--- src/rtl/alu_ctrl_defs.sv ---
// Shared definitions for the ALU control path: control_type codes, opcode/funct
// constants, sequencer state encoding and the decoder result bundle.
package alu_ctrl_defs;

    localparam logic [4:0] CT_NOP   = 5'b00000;
    localparam logic [4:0] CT_ADD   = 5'b00001;
    localparam logic [4:0] CT_SUB   = 5'b00010;
    localparam logic [4:0] CT_AND   = 5'b00011;
    localparam logic [4:0] CT_SUBOV = 5'b00100;
    localparam logic [4:0] CT_XOR   = 5'b00101;
    localparam logic [4:0] CT_NOR   = 5'b00110;
    localparam logic [4:0] CT_SLT   = 5'b00111;
    localparam logic [4:0] CT_OR    = 5'b01000;
    localparam logic [4:0] CT_DIV   = 5'b01001;
    localparam logic [4:0] CT_MULT  = 5'b01010;
    localparam logic [4:0] CT_ADDU  = 5'b01011;
    localparam logic [4:0] CT_MFHI  = 5'b01100;
    localparam logic [4:0] CT_MFLO  = 5'b01101;
    localparam logic [4:0] CT_BEQ   = 5'b01110;
    localparam logic [4:0] CT_BNE   = 5'b01111;
    localparam logic [4:0] CT_BLE   = 5'b10000;
    localparam logic [4:0] CT_BGT   = 5'b10001;
    localparam logic [4:0] CT_LUI   = 5'b10010;

    localparam logic [5:0] OP_RTYPE = 6'h00;
    localparam logic [5:0] OP_BEQ   = 6'h04;
    localparam logic [5:0] OP_BNE   = 6'h05;
    localparam logic [5:0] OP_BLE   = 6'h06;
    localparam logic [5:0] OP_BGT   = 6'h07;
    localparam logic [5:0] OP_ADDI  = 6'h08;
    localparam logic [5:0] OP_ADDIU = 6'h09;
    localparam logic [5:0] OP_SLTI  = 6'h0A;
    localparam logic [5:0] OP_LUI   = 6'h0F;
    localparam logic [5:0] OP_LW    = 6'h23;
    localparam logic [5:0] OP_SW    = 6'h2B;

    localparam logic [5:0] FN_MFHI  = 6'h10;
    localparam logic [5:0] FN_MFLO  = 6'h12;
    localparam logic [5:0] FN_MULT  = 6'h18;
    localparam logic [5:0] FN_DIV   = 6'h1A;
    localparam logic [5:0] FN_ADD   = 6'h20;
    localparam logic [5:0] FN_SUB   = 6'h22;
    localparam logic [5:0] FN_AND   = 6'h24;
    localparam logic [5:0] FN_OR    = 6'h25;
    localparam logic [5:0] FN_SLT   = 6'h2A;

    typedef enum logic [1:0] {
        ST_IDLE    = 2'd0,
        ST_EXEC    = 2'd1,
        ST_MD_WAIT = 2'd2,
        ST_RESP    = 2'd3
    } seq_state_e;

endpackage

--- src/rtl/alu_op_decode.sv ---
// Combinational opcode/funct decoder producing the ALU control_type code and
// the per-instruction attributes the sequencer and main control FSM need.
module alu_op_decode
    import alu_ctrl_defs::*;
(
    input  logic [5:0] opcode,
    input  logic [5:0] funct,
    output logic [4:0] code,
    output logic       illegal,
    output logic       is_md,
    output logic       is_branch,
    output logic       chk_ovf
);

    always_comb begin
        code    = CT_NOP;
        illegal = 1'b0;
        if (opcode == OP_RTYPE) begin
            case (funct)
                FN_ADD:  code = CT_ADD;
                FN_SUB:  code = CT_SUB;
                FN_AND:  code = CT_AND;
                FN_OR:   code = CT_OR;
                FN_SLT:  code = CT_SLT;
                FN_MULT: code = CT_MULT;
                FN_DIV:  code = CT_DIV;
                FN_MFHI: code = CT_MFHI;
                FN_MFLO: code = CT_MFLO;
                default: illegal = 1'b1;
            endcase
        end else begin
            case (opcode)
                OP_ADDI:  code = CT_ADD;
                OP_ADDIU: code = CT_ADDU;
                OP_SLTI:  code = CT_SLT;
                OP_LW:    code = CT_ADDU;
                OP_SW:    code = CT_ADDU;
                OP_BEQ:   code = CT_BEQ;
                OP_BNE:   code = CT_BNE;
                OP_BLE:   code = CT_BLE;
                OP_BGT:   code = CT_BGT;
                OP_LUI:   code = CT_LUI;
                default:  illegal = 1'b1;
            endcase
        end
    end

    assign is_md     = (code == CT_MULT) || (code == CT_DIV);
    assign is_branch = (code >= CT_BEQ) && (code <= CT_BGT);
    // Only signed add/sub style codes can raise an overflow exception.
    assign chk_ovf   = (code == CT_ADD) || (code == CT_SUB) || (code == CT_SUBOV);

endmodule

--- src/rtl/alu_op_sequencer.sv ---
// Multicycle ALU control initiator: decode, execute, optional mult/div wait, respond.
// Optional mult/div watchdog enabled by defining ALU_SEQ_MD_TIMEOUT_EN.
module alu_op_sequencer
    import alu_ctrl_defs::*;
#(
    parameter int unsigned MD_TIMEOUT = 64
) (
    input  logic       clk,
    input  logic       reset,
    input  logic       instr_valid,
    output logic       instr_ready,
    input  logic [5:0] opcode,
    input  logic [5:0] funct,
    output logic [4:0] control_type,
    output logic       ctrl_valid,
    output logic       md_start,
    input  logic       md_done,
    input  logic       div_zero,
    input  logic       ovf_in,
    input  logic       cond_true,
    output logic       resp_valid,
    output logic       exc_overflow,
    output logic       exc_divzero,
    output logic       branch_taken,
    output logic       illegal,
    output logic       md_timeout,
    output seq_state_e dbg_state
);

    logic [4:0] dec_code;
    logic       dec_illegal, dec_is_md, dec_is_branch, dec_chk_ovf;

    alu_op_decode u_decode (
        .opcode    (opcode),
        .funct     (funct),
        .code      (dec_code),
        .illegal   (dec_illegal),
        .is_md     (dec_is_md),
        .is_branch (dec_is_branch),
        .chk_ovf   (dec_chk_ovf)
    );

    seq_state_e state_q;
    logic [4:0] ct_q;
    logic       ready_q, cv_q, md_start_q, resp_q;
    logic       ovf_q, dz_q, br_q, ill_q;
    logic       is_md_q, is_div_q, is_branch_q, chk_ovf_q;

`ifdef ALU_SEQ_MD_TIMEOUT_EN
    localparam int CNT_W = $clog2(MD_TIMEOUT + 1);
    localparam logic [CNT_W-1:0] MD_LIMIT = CNT_W'(MD_TIMEOUT - 1);
    logic [CNT_W-1:0] md_cnt_q;
    logic             to_q;
`endif

    always_ff @(posedge clk) begin
        if (reset) begin
            state_q     <= ST_IDLE;
            ready_q     <= 1'b1;
            ct_q        <= CT_NOP;
            cv_q        <= 1'b0;
            md_start_q  <= 1'b0;
            resp_q      <= 1'b0;
            ovf_q       <= 1'b0;
            dz_q        <= 1'b0;
            br_q        <= 1'b0;
            ill_q       <= 1'b0;
            is_md_q     <= 1'b0;
            is_div_q    <= 1'b0;
            is_branch_q <= 1'b0;
            chk_ovf_q   <= 1'b0;
`ifdef ALU_SEQ_MD_TIMEOUT_EN
            md_cnt_q    <= '0;
            to_q        <= 1'b0;
`endif
        end else begin
            case (state_q)
                ST_IDLE: begin
                    if (instr_valid) begin
                        ready_q     <= 1'b0;
                        is_md_q     <= dec_is_md;
                        is_div_q    <= (dec_code == CT_DIV);
                        is_branch_q <= dec_is_branch;
                        chk_ovf_q   <= dec_chk_ovf;
                        if (dec_illegal) begin
                            state_q <= ST_RESP;
                            resp_q  <= 1'b1;
                            ill_q   <= 1'b1;
                        end else begin
                            state_q    <= ST_EXEC;
                            cv_q       <= 1'b1;
                            ct_q       <= dec_code;
                            md_start_q <= dec_is_md;
                        end
                    end
                end
                ST_EXEC: begin
                    md_start_q <= 1'b0;
                    if (is_md_q) begin
                        state_q <= ST_MD_WAIT;
`ifdef ALU_SEQ_MD_TIMEOUT_EN
                        md_cnt_q <= '0;
`endif
                    end else begin
                        state_q <= ST_RESP;
                        cv_q    <= 1'b0;
                        ct_q    <= CT_NOP;
                        resp_q  <= 1'b1;
                        ovf_q   <= chk_ovf_q & ovf_in;
                        br_q    <= is_branch_q & cond_true;
                    end
                end
                ST_MD_WAIT: begin
                    // control_type stays on the mult/div code until completion.
                    if (md_done) begin
                        state_q <= ST_RESP;
                        cv_q    <= 1'b0;
                        ct_q    <= CT_NOP;
                        resp_q  <= 1'b1;
                        dz_q    <= is_div_q & div_zero;
                    end
`ifdef ALU_SEQ_MD_TIMEOUT_EN
                    else if (md_cnt_q == MD_LIMIT) begin
                        state_q <= ST_RESP;
                        cv_q    <= 1'b0;
                        ct_q    <= CT_NOP;
                        resp_q  <= 1'b1;
                        to_q    <= 1'b1;
                    end else begin
                        md_cnt_q <= md_cnt_q + 1'b1;
                    end
`endif
                end
                ST_RESP: begin
                    state_q <= ST_IDLE;
                    ready_q <= 1'b1;
                    resp_q  <= 1'b0;
                    ovf_q   <= 1'b0;
                    dz_q    <= 1'b0;
                    br_q    <= 1'b0;
                    ill_q   <= 1'b0;
`ifdef ALU_SEQ_MD_TIMEOUT_EN
                    to_q    <= 1'b0;
`endif
                end
                default: state_q <= ST_IDLE;
            endcase
        end
    end

    assign instr_ready  = ready_q;
    assign control_type = ct_q;
    assign ctrl_valid   = cv_q;
    assign md_start     = md_start_q;
    assign resp_valid   = resp_q;
    assign exc_overflow = ovf_q;
    assign exc_divzero  = dz_q;
    assign branch_taken = br_q;
    assign illegal      = ill_q;
    assign dbg_state    = state_q;
`ifdef ALU_SEQ_MD_TIMEOUT_EN
    assign md_timeout   = to_q;
`else
    assign md_timeout   = 1'b0;
`endif

endmodule

--- config.mk ---
export PLATFORM = asap7
export DESIGN_NAME = alu_op_sequencer
export DESIGN_NICKNAME = d
export VERILOG_FILES = /design/src/rtl/alu_ctrl_defs.sv /design/src/rtl/alu_op_decode.sv /design/src/rtl/alu_op_sequencer.sv
export SDC_FILE = /design/constraint.sdc
export NUM_CORES = 1
export LEC_CHECK = 0
export BUFFER_PORTS_ARGS = -buffer_cell BUFx2_ASAP7_75t_R
export CAP_MARGIN = 40
export CORE_ASPECT_RATIO = 1.25
export CORE_UTILIZATION = 40
export CORNER = TC
export CTS_CLUSTER_SIZE = 24
export DETAILED_ROUTE_END_ITERATION = 6
export GPL_TIMING_DRIVEN = 0
export SLEW_MARGIN = 20
export SYNTH_ARGS = -nofsm -noshare
export SYNTH_HDL_FRONTEND = slang
export SYNTH_SLANG_ARGS = --single-unit
--- constraint.sdc ---
# times in ps, capacitances in fF
create_clock -name clk -period 330 [get_ports clk]
set_input_delay 16.5 -clock clk [delete_from_list [all_inputs] [get_ports clk]]
set_output_delay 16.5 -clock clk [all_outputs]
set_load 2 [all_outputs]
--- asap7_excerpts/config.mk ---
# From asap7/config.mk (excerpt)
# A value set with ?= is a default, which the design's own settings replace.
export DONT_USE_CELLS          = *x1p*_ASAP7* *xp*_ASAP7*
export DONT_USE_CELLS          += SDF* ICG*
export IO_PLACER_H             ?= M4
export IO_PLACER_V             ?= M5
export PLACE_DENSITY ?= 0.60
export MIN_ROUTING_LAYER       ?= M2
export MIN_CLK_ROUTING_LAYER   ?= M4
export MAX_ROUTING_LAYER       ?= M7
--- asap7_excerpts/tech.lef ---
# From asap7/lef/asap7_tech_1x_201209.lef (excerpt)
LAYER M1
  TYPE ROUTING ;
  DIRECTION VERTICAL ;
  PITCH 0.036 ;
  WIDTH 0.018 ;
END M1
LAYER M2
  TYPE ROUTING ;
  DIRECTION HORIZONTAL ;
  WIDTH 0.018 ;
  PITCH 0.045 0.036 ;
END M2
LAYER M3
  TYPE ROUTING ;
  DIRECTION VERTICAL ;
  PITCH 0.036 ;
  WIDTH 0.018 ;
END M3
LAYER M4
  TYPE ROUTING ;
  DIRECTION HORIZONTAL ;
  PITCH 0.048 ;
  WIDTH 0.024 ;
END M4
LAYER M5
  TYPE ROUTING ;
  DIRECTION VERTICAL ;
  PITCH 0.048 ;
  WIDTH 0.024 ;
END M5
LAYER M6
  TYPE ROUTING ;
  DIRECTION HORIZONTAL ;
  PITCH 0.064 ;
  WIDTH 0.032 ;
END M6
LAYER M7
  TYPE ROUTING ;
  DIRECTION VERTICAL ;
  PITCH 0.064 ;
  WIDTH 0.032 ;
  TYPE ROUTING ;
  DIRECTION VERTICAL ;
END M7
# From asap7/lef/asap7sc7p5t_28_R_1x_220121a.lef (excerpt)
SITE asap7sc7p5t
  CLASS CORE ;
  SIZE 0.054 BY 0.270 ;
END asap7sc7p5t
--- asap7_excerpts/setRC.tcl ---
# From asap7/setRC.tcl (excerpt)
# Resistance in kohm and capacitance in fF, per um of wire. Final timing uses extracted values instead.
set_layer_rc -layer M2 -resistance 4.62311E-02 -capacitance 1.84542E-01
set_layer_rc -layer M3 -resistance 3.63251E-02 -capacitance 1.53955E-01
set_layer_rc -layer M4 -resistance 2.03083E-02 -capacitance 1.89434E-01
set_layer_rc -layer M5 -resistance 1.93005E-02 -capacitance 1.71593E-01
set_layer_rc -layer M6 -resistance 1.18619E-02 -capacitance 1.76146E-01
set_layer_rc -layer M7 -resistance 1.25311E-02 -capacitance 1.47030E-01
set_wire_rc -signal -resistance 3.23151E-02 -capacitance 1.73323E-01
set_wire_rc -clock -resistance 5.13971E-02 -capacitance 1.44549E-01
--- asap7_excerpts/cells.lib ---
/* An excerpt, not the whole library; the values are those that the flow read. Cells: for some kinds
   of gate, the type with the most total area after synthesis (run 1). It also covers part of the
   worst setup path after synthesis (run 1). Delay tables are given for some arcs of that path, cut
   to the rows and columns near its slews and loads. Where several tables fit an arc's edges, the
   slowest sets its delay; tables that set no delay on this path are left out. The other tables are
   samples, cut to their first index points. All files have the units and conditions of the first.
   Everything else is left out. */
/* asap7/lib/NLDM/asap7sc7p5t_AO_RVT_TT_nldm_211120.lib.gz */
library (asap7sc7p5t_AO_RVT_TT_nldm_211120) {
  delay_model : table_lookup;
  capacitive_load_unit (1,ff);
  leakage_power_unit : "1pW";
  time_unit : "1ps";
  voltage_unit : "1V";
  nom_temperature : 25;
  nom_voltage : 0.7;
  operating_conditions (PVT_0P7V_25C) {
    process : 1;
    temperature : 25;
    voltage : 0.7;
  }
  lu_table_template (delay_template_7x7_x1) {
    variable_1 : input_net_transition;
    variable_2 : total_output_net_capacitance;
  }
  cell (AO21x1_ASAP7_75t_R) {
    area : 0.08748;
    leakage_power () {
      value : 121.333;
    }
    pin (Y) {
      direction : output;
      function : "(A1 * A2) + (B)";
    }
    pin (A1) {
      direction : input;
      capacitance : 0.556025;
    }
    pin (A2) {
      direction : input;
      capacitance : 0.57002;
    }
    pin (B) {
      direction : input;
      capacitance : 0.570737;
    }
  }
  cell (AO21x2_ASAP7_75t_R) {
    area : 0.10206;
    pin (Y) {
      direction : output;
      function : "(A1 * A2) + (B)";
      timing () {
        related_pin : "B";
        timing_sense : positive_unate;
        timing_type : combinational;
        when : "(!A1 * A2)";
        cell_rise (delay_template_7x7_x1) {
          index_1 ("5, 10, 20");
          index_2 ("1.44, 2.88, 5.76");
          values ( \
            "15.6328, 18.9114, 24.8906", \
            "17.4474, 20.7418, 26.7015", \
            "20.6927, 23.9607, 29.9539" \
          );
        }
      }
    }
    pin (A1) {
      direction : input;
      capacitance : 0.556339;
    }
    pin (A2) {
      direction : input;
      capacitance : 0.5718;
    }
    pin (B) {
      direction : input;
      capacitance : 0.572446;
    }
  }
}
/* asap7/lib/NLDM/asap7sc7p5t_INVBUF_RVT_TT_nldm_220122.lib.gz */
library (asap7sc7p5t_INVBUF_RVT_TT_nldm_211120) {
  lu_table_template (delay_template_7x7_x1) {
    variable_1 : input_net_transition;
    variable_2 : total_output_net_capacitance;
  }
  cell (BUFx3_ASAP7_75t_R) {
    area : 0.08748;
    pin (Y) {
      direction : output;
      function : "A";
      timing () {
        related_pin : "A";
        timing_sense : positive_unate;
        timing_type : combinational;
        cell_fall (delay_template_7x7_x1) {
          index_1 ("5, 10, 20");
          index_2 ("5.76, 11.52");
          values ( \
            "22.6254, 29.2754", \
            "24.3236, 30.9962", \
            "27.9728, 34.4761" \
          );
        }
      }
    }
    pin (A) {
      direction : input;
      capacitance : 0.62959;
    }
  }
  cell (INVx1_ASAP7_75t_R) {
    area : 0.04374;
    leakage_power () {
      value : 51.1588;
    }
    pin (Y) {
      direction : output;
      function : "!A";
      timing () {
        related_pin : "A";
        timing_sense : negative_unate;
        timing_type : combinational;
        cell_rise (delay_template_7x7_x1) {
          index_1 ("5, 10, 20");
          index_2 ("1.44, 2.88, 5.76");
          values ( \
            "9.84125, 15.5755, 26.9756", \
            "11.6159, 17.3129, 28.738", \
            "15.2686, 21.1646, 32.4575" \
          );
        }
      }
    }
    pin (A) {
      direction : input;
      capacitance : 0.619928;
    }
  }
}
/* asap7/lib/NLDM/asap7sc7p5t_OA_RVT_TT_nldm_211120.lib.gz */
library (asap7sc7p5t_OA_RVT_TT_nldm_211120) {
  lu_table_template (delay_template_7x7_x1) {
    variable_1 : input_net_transition;
    variable_2 : total_output_net_capacitance;
  }
  cell (OA211x2_ASAP7_75t_R) {
    area : 0.11664;
    pin (Y) {
      direction : output;
      function : "(A1 * B * C) + (A2 * B * C)";
      timing () {
        related_pin : "B";
        timing_sense : positive_unate;
        timing_type : combinational;
        when : "(A1 * !A2 * C)";
        cell_rise (delay_template_7x7_x1) {
          index_1 ("10, 20");
          index_2 ("1.44, 2.88, 5.76");
          values ( \
            "28.1596, 32.3016, 39.224", \
            "30.5514, 34.6914, 41.607" \
          );
        }
      }
    }
    pin (A1) {
      direction : input;
      capacitance : 0.488092;
    }
    pin (A2) {
      direction : input;
      capacitance : 0.516908;
    }
    pin (B) {
      direction : input;
      capacitance : 0.393812;
    }
    pin (C) {
      direction : input;
      capacitance : 0.404454;
    }
  }
}
/* asap7/lib/NLDM/asap7sc7p5t_SEQ_RVT_TT_nldm_220123.lib */
library (asap7sc7p5t_SEQ_RVT_TT_nldm_220123) {
  power_lut_template (passive_power_template_7x1) {
    variable_1 : input_transition_time;
  }
  cell (DFFHQNx1_ASAP7_75t_R) {
    area : 0.2916;
    leakage_power () {
      value : 229.737;
    }
    pin (QN) {
      direction : output;
      function : "IQN";
    }
    pin (CLK) {
      direction : input;
      capacitance : 0.474736;
      internal_power () {
        when : "(!D * !QN)";
        fall_power (passive_power_template_7x1) {
          index_1 ("5, 10");
          values ( \
            "0.573837, 0.570405" \
          );
        }
      }
    }
    pin (D) {
      direction : input;
      capacitance : 0.558822;
    }
    ff (IQN,IQNN) {
      clocked_on : "CLK";
      next_state : "!D";
    }
  }
}
**Yosys cells after proc, flatten, opt, wreduce, memory -nomap -nowiden**

Cells that the tools add are included.

- $lt $le $gt $ge: 2
- Equal/unequal tests: 32
- Mux-type cells: 38
- Bitwise operators: 3
- Reductions and logical operators: 23

Operator list:

| cell | count |
|---|---|
| 6-bit equality test, second input constant | 7 |
| 5-bit case mux with 8 select lines | 1 |
| 4-bit case mux with 9 select lines | 1 |
| 5-bit 2-to-1 mux | 5 |
| 6-bit by 3-bit equality test with 1-bit output, second input constant | 4 |
| 6-bit by 4-bit equality test with 1-bit output, second input constant | 4 |
| 6-bit by 5-bit equality test with 1-bit output, second input constant | 4 |
| 1-bit 2-to-1 mux | 18 |
| 5-bit case mux with 3 select lines | 1 |
| 1-bit case mux with 2 select lines | 6 |
| 5-bit by 4-bit equality test with 1-bit output, second input constant | 2 |
| 2-bit inequality test, second input constant | 5 |
| 2-bit AND reduction | 5 |
| 10-bit OR reduction | 1 |
| 9-bit OR reduction | 1 |
| 2-bit case mux with 4 select lines | 1 |
| 2-bit nonzero test | 4 |
| 6-bit logical NOT | 1 |
| 2-bit 2-to-1 mux | 3 |
| 3-bit AND reduction | 2 |
| 5-bit by 1-bit equality test with 1-bit output, second input constant | 1 |
| 5-bit by 2-bit equality test with 1-bit output, second input constant | 1 |
| 5-bit by 3-bit equality test with 1-bit output, second input constant | 1 |
| 5-bit by 4-bit >= comparator with 1-bit output, second input constant | 1 |
| other kinds (13) | 18 |

- Register bits: 19
- Input bits: 19

**Depth between registers and ports, before layout**

Gate-level depths: netlist (run 1).

- Word-level depth: 9
- Gate-level depth with buffers: 8
- Depth with buffers taken out: 7

**By module**

A second synthesis (run 1) with hierarchy kept.

- Cell total of the unflattened synthesis: 177
- Area total of the unflattened synthesis: 20.048 um^2

By module, submodules not included:

| module | times used | cells each | area each (um^2) | sequential area each (um^2) |
|---|---|---|---|---|
| alu_op_sequencer | 1 | 103 | 12.787 | 5.540 |
| alu_op_decode | 1 | 74 | 7.261 | 0.000 |

**Least setup slack after synthesis (run 1)**

OpenSTA, ideal clock, no wires.

- Path kind: input -> register
- Start: in opcode[2]
- End: reg ct_q[4] (netlist: control_type[4])
- Setup time: 17.4 ps
- Data arrival time: 237.1 ps
- Data required time: 312.6 ps
- Path slack: 75.5 ps
- Stages on the path: 8
- Buffers on the path: 1
- Cells stage by stage: BUFx3 -> INVx1 -> AND3x1 -> AO31x2 -> OA211x2 -> OA211x2 -> AND4x1 -> AO21x2

- Longest elaborated chain between the ends: 7
- Elaborated cells on any way between the ends: 22

Ends and longest elaborated chain:

| item | RTL line | source |
|---|---|---|
| start, declared | alu_op_sequencer.sv:12 | `input logic [5:0] opcode,` |
| 6-bit by 4-bit equality test with 1-bit output or 6-bit equality test (tied branches) | alu_op_decode.sv:32 | `case (opcode)` |
| 3-bit OR reduction (no source line) | -- |  |
| 5-bit case mux with 8 select lines | alu_op_decode.sv:32 |  |
| 5-bit 2-to-1 mux | alu_op_decode.sv:18 | `if (opcode == OP_RTYPE) begin` |
| 5-bit 2-to-1 mux | alu_op_sequencer.sv:85 | `if (dec_illegal) begin` |
| 5-bit 2-to-1 mux | alu_op_sequencer.sv:79 | `if (instr_valid) begin` |
| 5-bit case mux with 3 select lines | alu_op_sequencer.sv:77 | `case (state_q)` |
| end signal, assigned | alu_op_sequencer.sv:92 | `ct_q <= dec_code;` |
| end, declared | alu_op_sequencer.sv:44 | `logic [4:0] ct_q;` |

Several ways; a longest one is shown, not always the timed one. The select of a mux whose other input is x is not followed.
A chain may end at the register's enable or synchronous reset.

**Worst setup path after layout (run 1)**

- Start: reg state_q[1] (netlist: dbg_state[1])
- End: reg is_div_q

- Longest elaborated chain between the ends: 2

Ends and longest elaborated chain:

| item | RTL line | source |
|---|---|---|
| start, declared | alu_op_sequencer.sv:43 | `seq_state_e state_q;` |
| start signal, assigned | alu_op_sequencer.sv:58 | `state_q <= ST_IDLE;` |
| start signal, assigned | alu_op_sequencer.sv:86 | `state_q <= ST_RESP;` |
| start signal, assigned | alu_op_sequencer.sv:90 | `state_q <= ST_EXEC;` |
| 2-bit logical NOT | alu_op_sequencer.sv:77 |  |
| 2-bit AND reduction (no source line) | -- |  |
| end signal, assigned | alu_op_sequencer.sv:82 | `is_div_q <= (dec_code == CT_DIV);` |
| end, declared | alu_op_sequencer.sv:47 | `logic is_md_q, is_div_q, is_branch_q, chk_ovf_q;` |

No other way between the ends.

**The excerpt's cells in the synthesized netlist (run 1)**

Cells by type:

| library cell | count | total area (um^2) |
|---|---|---|
| DFFHQNx1 | 19 | 5.540 |
| INVx1 | 38 | 1.662 |
| AO21x1 | 13 | 1.137 |
| OA211x2 | 5 | 0.583 |
| BUFx3 | 2 | 0.175 |
| AO21x2 | 1 | 0.102 |
| other types (22) | 99 | 10.075 |
| total | 177 | 19.275 |

**Slew, load and delay along the worst setup path after synthesis (run 1)**

OpenSTA, ideal clock, no wires.

- Path kind: input -> register
- Input arrival: 16.5 ps

Arcs:

| library cell | pins | edges | input transition (ps) | load capacitance (fF) | cell delay (ps) |
|---|---|---|---|---|---|
| BUFx3 | A->Y | fall->fall | 0.0 | 6.27 | 21.5 |
| INVx1 | A->Y | fall->rise | 18.6 | 3.43 | 22.8 |
| AND3x1 | A->Y | rise->rise | 33.4 | 2.03 | 35.8 |
| AO31x2 | B->Y | rise->rise | 24.2 | 1.39 | 29.2 |
| OA211x2 | C->Y | rise->rise | 13.5 | 1.93 | 30.4 |
| OA211x2 | B->Y | rise->rise | 16.6 | 2.63 | 33.2 |
| AND4x1 | D->Y | rise->rise | 19.7 | 0.57 | 31.1 |
| AO21x2 | B->Y | rise->rise | 13.8 | 0.56 | 16.7 |

- Data arrival time: 237.1 ps
- Data required time: 312.6 ps
- Path slack: 75.5 ps

==> metrics.cfg, run 1 <==
[detailed_routing]
viasPerCell=5.89
wl_microns=384
wl_per_cell_microns=1.42
first_pass_iters=2
detailed_route_drc_error_count=0
detailroute.via_count=1591
drt_antenna_net_count=0
drt_first_iter_violations=21

[cts]
cts_buffer_depth=2
cts_max_level=1
cts_made_buffers=3
cts_hold_buffers=4
ctsRootBufferMaster=BUFx2_ASAP7_75t_R
post_cts.repair.setup_buffers=0
tritoncts=built
clk_transition_reported_paths_ps=34
worst_skew_pair.late_latency_ps=46
clkSinkCount=19
cts_resized=0

[worst_setup_path]
cpMaxStageDelayCell=DFFHQNx1_ASAP7_75t_R
critical_path_s_most_frequent_cell=AND3x1_ASAP7_75t_R
worst_ep_arrival_time_ps=285
cp-startpoint=dbg_state[1]
worst-setup-path-type=reg2reg
slowest_delay_ps=67
timing.rr.start=dbg_state[1]
worstPathBufferInverterCount=1
worst_setup_path_start_kind=flop
cp_data_required_time_ps=366
critical_path.max_fanout=10
path_cells=BUFx2 > AND3x1 > AND3x1 > AND4x1 > OA21x2
timing.critical_path.to_type=flop
timing.reg2reg.setup_slack_ps=81
largest_delay_share_family_worst_path=simple AND/OR/NAND/NOR gates

[floorplan]
top_level_ports=35
die_h_microns=9.76
design.die.area_sq_um=80.1
core_area_sq_um=46.5
row_count=28
start_util=0.414
floorplan.die.width_microns=8.21

[logic_synthesis]
postSynthNetCount=196
syn_area_per_cell_sq_um=0.109
most_instantiated_library_cell_after_synthesis=INVx1_ASAP7_75t_R
synth_top_cells_by_area=DFFHQNx1_ASAP7_75t_R (29%), INVx1_ASAP7_75t_R (8.6%), AO21x1_ASAP7_75t_R (5.9%)
yosys_register_bits=19
post_synth_num_cell_types=28
ys_top_cells_by_count=INVx1_ASAP7_75t_R (38), DFFHQNx1_ASAP7_75t_R (19), AO21x1_ASAP7_75t_R (13)
synth-async-reset-ratio=0
synth_flop_cell=DFFHQNx1_ASAP7_75t_R
synth.largest_area_cell=DFFHQNx1_ASAP7_75t_R
area_fraction_of_the_dominant_cell_type_after_synthesis=0.287
yosys_warnings=1
syn-cell-area_sq_um=19.3
syn_inst=177
proportion_of_synthesized_chip_area_in_sequential_cells=0.287

[run_status]
result_of_the_run=complete, no violations

[sta]
tightestPinTransition_ps=50.0
timing.final.crit_period_ps=249
final_hold_viol_count=0
setup_tns_ps=0
timing_max_transition_violations_final=0
setup_viol=0
rsz0062_at_grt=no
max-slew-margin-rel=0.844
final.setup_skew_ps=3.76
max_clock_freq_mhz=4010
final.period_utilization=0.756

[pwr]
totalPowerFinal_uw=168
power.static_leakage_uw=0.0200
power_density_nw_per_um2=7090
vdd.ir_drop.worst_mv=1.94

[finish]
nets=234
syn_to_layout_area_delta_pct=23.1
num_antenna_cells=0
drive_gt1_frac=0.350

[job]
max_cap_viol_count=0

[grt]
grt_max_degree=12
number_of_global_route_vias_before_repair=1644
grt_first_pass_wirelength_microns=676
grt_overflow_total=0
grtUsageTotal=0.0629

[placement]
placer_congestion_estimate=0.503
detailed_place_hpwl_microns=326
place.port_buffers=29

[min_path]
hp-class=in2reg
worstHoldStart=div_zero

## tightest hold or removal path: stages
cell and delay, ps:
BUFx2_ASAP7_75t_R 15, INVx1_ASAP7_75t_R 6, OR5x1_ASAP7_75t_R 21, AOI21x1_ASAP7_75t_R 9
## kinds of logic after synthesis
| group | share of synthesized area |
|---|---|
| other | 0.00227 |
| buffers and inverters | 0.123 |
| and+or+nand+nor | 0.301 |
| DFF | 0.287 |
| AOI/OAI and AO/OA | 0.270 |
| xor gates and xnor gates | 0.0166 |
## layer usage
metal / routed length [microns] / up-vias / GRT usage
M6: 0 / 0 / 0
M3: 199 / 64 / 0.134
M5: 21 / 0 / 0.0283
M7: 0 / - / 0
M4: 16 / 19 / 0.0125
M1: - / 683 / -
M2: 146 / 825 / 0.130
## path summary, 6_finish.rpt
path | to | depth (start not counted)
max | is_div_q | 5
min | exc_divzero | 4
max reg2reg | is_div_q | 5
min reg2reg | illegal | 1
## flip-flops by register name, indices dropped and copies added (netlist names)
| name | cells |
|---|---|
| ctrl_valid | 1 |
| control_type | 5 |
| is_md_q | 1 |
| exc_overflow | 1 |
| is_div_q | 1 |
| exc_divzero | 1 |
| resp_valid | 1 |
| illegal | 1 |
| is_branch_q | 1 |
| md_start | 1 |
| instr_ready | 1 |
| dbg_state | 2 |
| chk_ovf_q | 1 |
| branch_taken | 1 |
## cells in the final DEF (no fill, tap or decap)
cell type / n
AND5x1_ASAP7_75t_R: 4
AND3x1_ASAP7_75t_R: 11
AO21x2_ASAP7_75t_R: 1
NAND2x1_ASAP7_75t_R: 7
OR3x1_ASAP7_75t_R: 5
AOI21x1_ASAP7_75t_R: 3
AND2x2_ASAP7_75t_R: 8
AND4x1_ASAP7_75t_R: 6
OA21x2_ASAP7_75t_R: 6
INVx1_ASAP7_75t_R: 38
AO31x2_ASAP7_75t_R: 1
DFFHQNx1_ASAP7_75t_R: 19
AO211x2_ASAP7_75t_R: 1
TIELOx1_ASAP7_75t_R: 1
XOR2x2_ASAP7_75t_R: 2
AO221x1_ASAP7_75t_R: 2
OR4x1_ASAP7_75t_R: 2
OR2x2_ASAP7_75t_R: 6
OR5x1_ASAP7_75t_R: 2
OAI21x1_ASAP7_75t_R: 3
NOR2x1_ASAP7_75t_R: 12
BUFx3_ASAP7_75t_R: 2
BUFx4f_ASAP7_75t_R: 2
OA211x2_ASAP7_75t_R: 5
BUFx2_ASAP7_75t_R: 40
AO22x1_ASAP7_75t_R: 2
AO21x1_ASAP7_75t_R: 13
AO32x1_ASAP7_75t_R: 9
BUFx10_ASAP7_75t_R: 1
## through the flow
stage / util / instance area (sq um) / setup slack [ps] / hold slack, ps / instances
after floorplan: - / 19.3 / 75.5 / 11.2 / 177
after global placement: 0.495 / 23.0 / 47.2 / 31.7 / 262
after detailed placement: 0.495 / 23.0 / 46.5 / 32.2 / 262
after CTS: 0.510 / 23.7 / 79.9 / 2.48 / 270
after global routing: 0.510 / 23.7 / 72.2 / 1.78 / 270
final: 0.510 / 23.7 / 80.6 / 2.55 / 270
## where the power goes
group | internal (uW) | total [uW] | switching (uW)
clock | 22.1 | 44.0 | 21.9
combinational | 22.6 | 50.7 | 28.1
sequential | 72.0 | 73.5 | 1.52
total | 117 | 168 | 51.6
## layout make-up
cell class | count | area, sq um
Fill cell | 292 | 22.8
Multi-Input combinational cell | 111 | 11.3
Sequential cell | 19 | 5.54
Timing Repair Buffer | 33 | 2.41
Inverter | 38 | 1.66
Tap cell | 56 | 1.63
Buffer | 8 | 0.700
Clock buffer | 4 | 0.423
Tie cell | 1 | 0.0437
(Power assumes the default switching activity.)
==> inputs of run 2 (changes only) <==
Settings changed: PLACE_DENSITY set to 0.66.
Clock period 330 ps to 210 ps, I/O delays scaled along.
==> run 2 against run 1 <==
Compared with the run above: the flow now finishes with violations (negative setup slack); setup slack lost 99 ps; critical path depth is 1 higher; first-iteration DRC count down 43%; fmax increased by 9.4%; largest cell class unchanged; clock skew grew 0.47 ps; die area unchanged; power is 57% higher; global-route usage is 0.075 points higher; largest power group unchanged.
==> metrics.cfg, run 2 (synthesis gave the netlist of run 1 again) <==
[worst_setup_path]
slowest_delay_ps=59  ; -8 ps
critical_path_s_most_frequent_cell=OA211x2_ASAP7_75t_R
worst_ep_arrival_time_ps=263  ; -22 ps
critical_path.max_fanout=5  ; -5
largest_delay_share_family_worst_path=compound AO/OA/AOI/OAI gates
worstPathBufferInverterCount=1  ; unchanged
path_cells=BUFx6f > AND3x1 > OA211x2 > OA211x2 > AND4x1 > AO21x2
timing.critical_path.to_type=flop
cp_data_required_time_ps=245  ; -121 ps
worst_setup_path_start_kind=flop
worst-setup-path-type=reg2reg
cpMaxStageDelayCell=DFFHQNx1_ASAP7_75t_R

[sta]
final.setup.worst_slack_ps=-18.0  ; -98.6 ps
timing_max_transition_violations_final=0  ; unchanged
setup_viol=12  ; +12
tightestPinTransition_ps=47.8  ; -2.21 ps
max_clock_freq_mhz=4390  ; +9.4%
setup_tns_ps=-141  ; -141 ps
rsz0062_at_grt=yes
timing.final.crit_period_ps=228  ; -21.4 ps
final_hold_viol_count=0  ; unchanged
final.setup_skew_ps=4.23  ; +0.466 ps
final.period_utilization=1.09  ; +0.330
max-slew-margin-rel=0.851  ; +0.00689

[floorplan]
floorplan.die.width_microns=8.21  ; unchanged
core_area_sq_um=46.5  ; unchanged
design.die.area_sq_um=80.1  ; unchanged
die_h_microns=9.76  ; unchanged
start_util=0.414  ; unchanged
top_level_ports=35  ; unchanged
row_count=28  ; unchanged

[cts]
clkSinkCount=19  ; unchanged
tritoncts=built
cts_made_buffers=3  ; unchanged
clk_transition_reported_paths_ps=33  ; about the same
cts_buffer_depth=2  ; unchanged
cts_max_level=1  ; unchanged
worst_skew_pair.late_latency_ps=46  ; about the same
ctsRootBufferMaster=BUFx2_ASAP7_75t_R

[detailed_routing]
length_of_routed_m4_wiring_microns=27  ; +69%
viasPerCell=5.99  ; +1.6%
drt_first_iter_violations=12  ; -43%
detailroute.via_count=1671  ; +5.0%
wl_per_cell_microns=1.42  ; -0.45%
drt_antenna_net_count=0  ; unchanged
first_pass_iters=2  ; unchanged
detail_route.wirelength.m2_microns=145  ; -0.68%
top_signal_layer_used=M5
detailed_route_drc_error_count=0  ; unchanged
wl_microns=395  ; +2.9%
detailroute.wirelength.m3_microns=204  ; +2.5%

[pwr]
pwr-share-seq=0.437  ; about the same
switching_share=0.316  ; +0.00910
power.static_leakage_uw=0.0230  ; +15%
vdd.ir_drop.worst_mv=2.15  ; +11%
internal_power_uw=181  ; +55%
power.switching_uw=83.4  ; +62%
power_density_nw_per_um2=10300  ; +46%
fraction_of_power_consumed_by_combinational_cells=0.364  ; +0.063
clkPwrFrac=0.198  ; -0.064

[run_status]
result_of_the_run=complete, but fails checks
violations=negative setup slack

[grt]
grtUsageTotal=0.0637  ; +0.000747
number_of_global_route_vias_before_repair=1655  ; +0.67%
grt_max_degree=11  ; -1
grt_first_pass_wirelength_microns=679  ; +0.44%
grt_overflow_total=0  ; unchanged

[finish]
syn_to_layout_area_delta_pct=32.5
post_layout_nonfiller_instances=279  ; +3.3%
nets=243  ; +3.8%
largest_register_ffs=5  ; unchanged
drive_gt1_frac=0.417  ; +0.0666
mostFrequentLayoutCells=BUFx2_ASAP7_75t_R (40), INVx1_ASAP7_75t_R (32), DFFHQNx1_ASAP7_75t_R (19)
num_antenna_cells=0  ; unchanged
mostFrequentLayoutCell=BUFx2_ASAP7_75t_R
final_util=0.549  ; +0.0388

[job]
max_cap_viol_count=0  ; unchanged

[placement]
placer_congestion_estimate=0.501  ; -0.34%
place.detailed.instances=262  ; unchanged
place.port_buffers=29  ; unchanged
detailed_place_hpwl_microns=322  ; -1.1%

[min_path]
hp-class=in2reg

run 2: cell type report:
class	count	area [sq um]
buffer	8	1.31
clock buffer	4	0.292
fill	251	21.0
inverter	38	1.79
multi-input combinational	111	11.7
sequential	19	5.54
tap	56	1.63
tie	1	0.0437
timing repair buffer	42	3.24
run 2: metrics by stage:
stage / instance area (sq um) / setup slack [ps] / power [uW] / hold WS (ps)
final: 25.5 / -18.0 / 264 / 1.55
after global routing: 25.5 / -22.0 / 271 / 0.683
after CTS: 25.5 / -15.4 / 264 / 0.746
after detailed placement: 24.1 / -64.8 / 206 / 26.4
after global placement: 24.1 / -64.7 / 205 / 25.7
after floorplan: 20.3 / -22.7 / 187 / 5.21
run 2: power by group through the flow:
stage,clock network [uW],logic [uW],registers (uW)
6_report,52.4,96.3,116
5_1_grt,54.5,101,116
4_1_cts,52.4,96.0,116
3_5_place_dp,0,85.5,120
3_3_place_gp,0,84.5,120
2_1_floorplan,0,66.7,120
run 2: worst min-delay path: stages:
cell and delay, ps:
BUFx6f_ASAP7_75t_R 16, AND4x1_ASAP7_75t_R 16, OA21x2_ASAP7_75t_R 22
run 2: repair_timing:
item                                   4_1_cts  5_1_grt
endpoints found under the hold margin        3        0
setup endpoints to repair                   12       13
setup buffers                                8        0
pin swaps                                    5        2
gates resized for setup                      2        0
hold buffers                                 5        0
run 2: final timing paths:
check                    start  slack, ps  cells after the start         endpoint
setup / recovery  dbg_state[0]        -18                      6  control_type[4]
hold / removal       opcode[2]          2                      3      is_branch_q
setup reg to reg  dbg_state[0]        -18                      6  control_type[4]
hold reg to reg        illegal         53                      1          illegal
run 2: layer usage:
| layer | vias up | GRT usage |
|---|---|---|
| M7 | - | 0 |
| M4 | 18 | 0.0177 |
| M5 | 0 | 0.0278 |
| M6 | 0 | 0 |
| M2 | 885 | 0.125 |
| M3 | 67 | 0.138 |
| M1 | 701 | - |
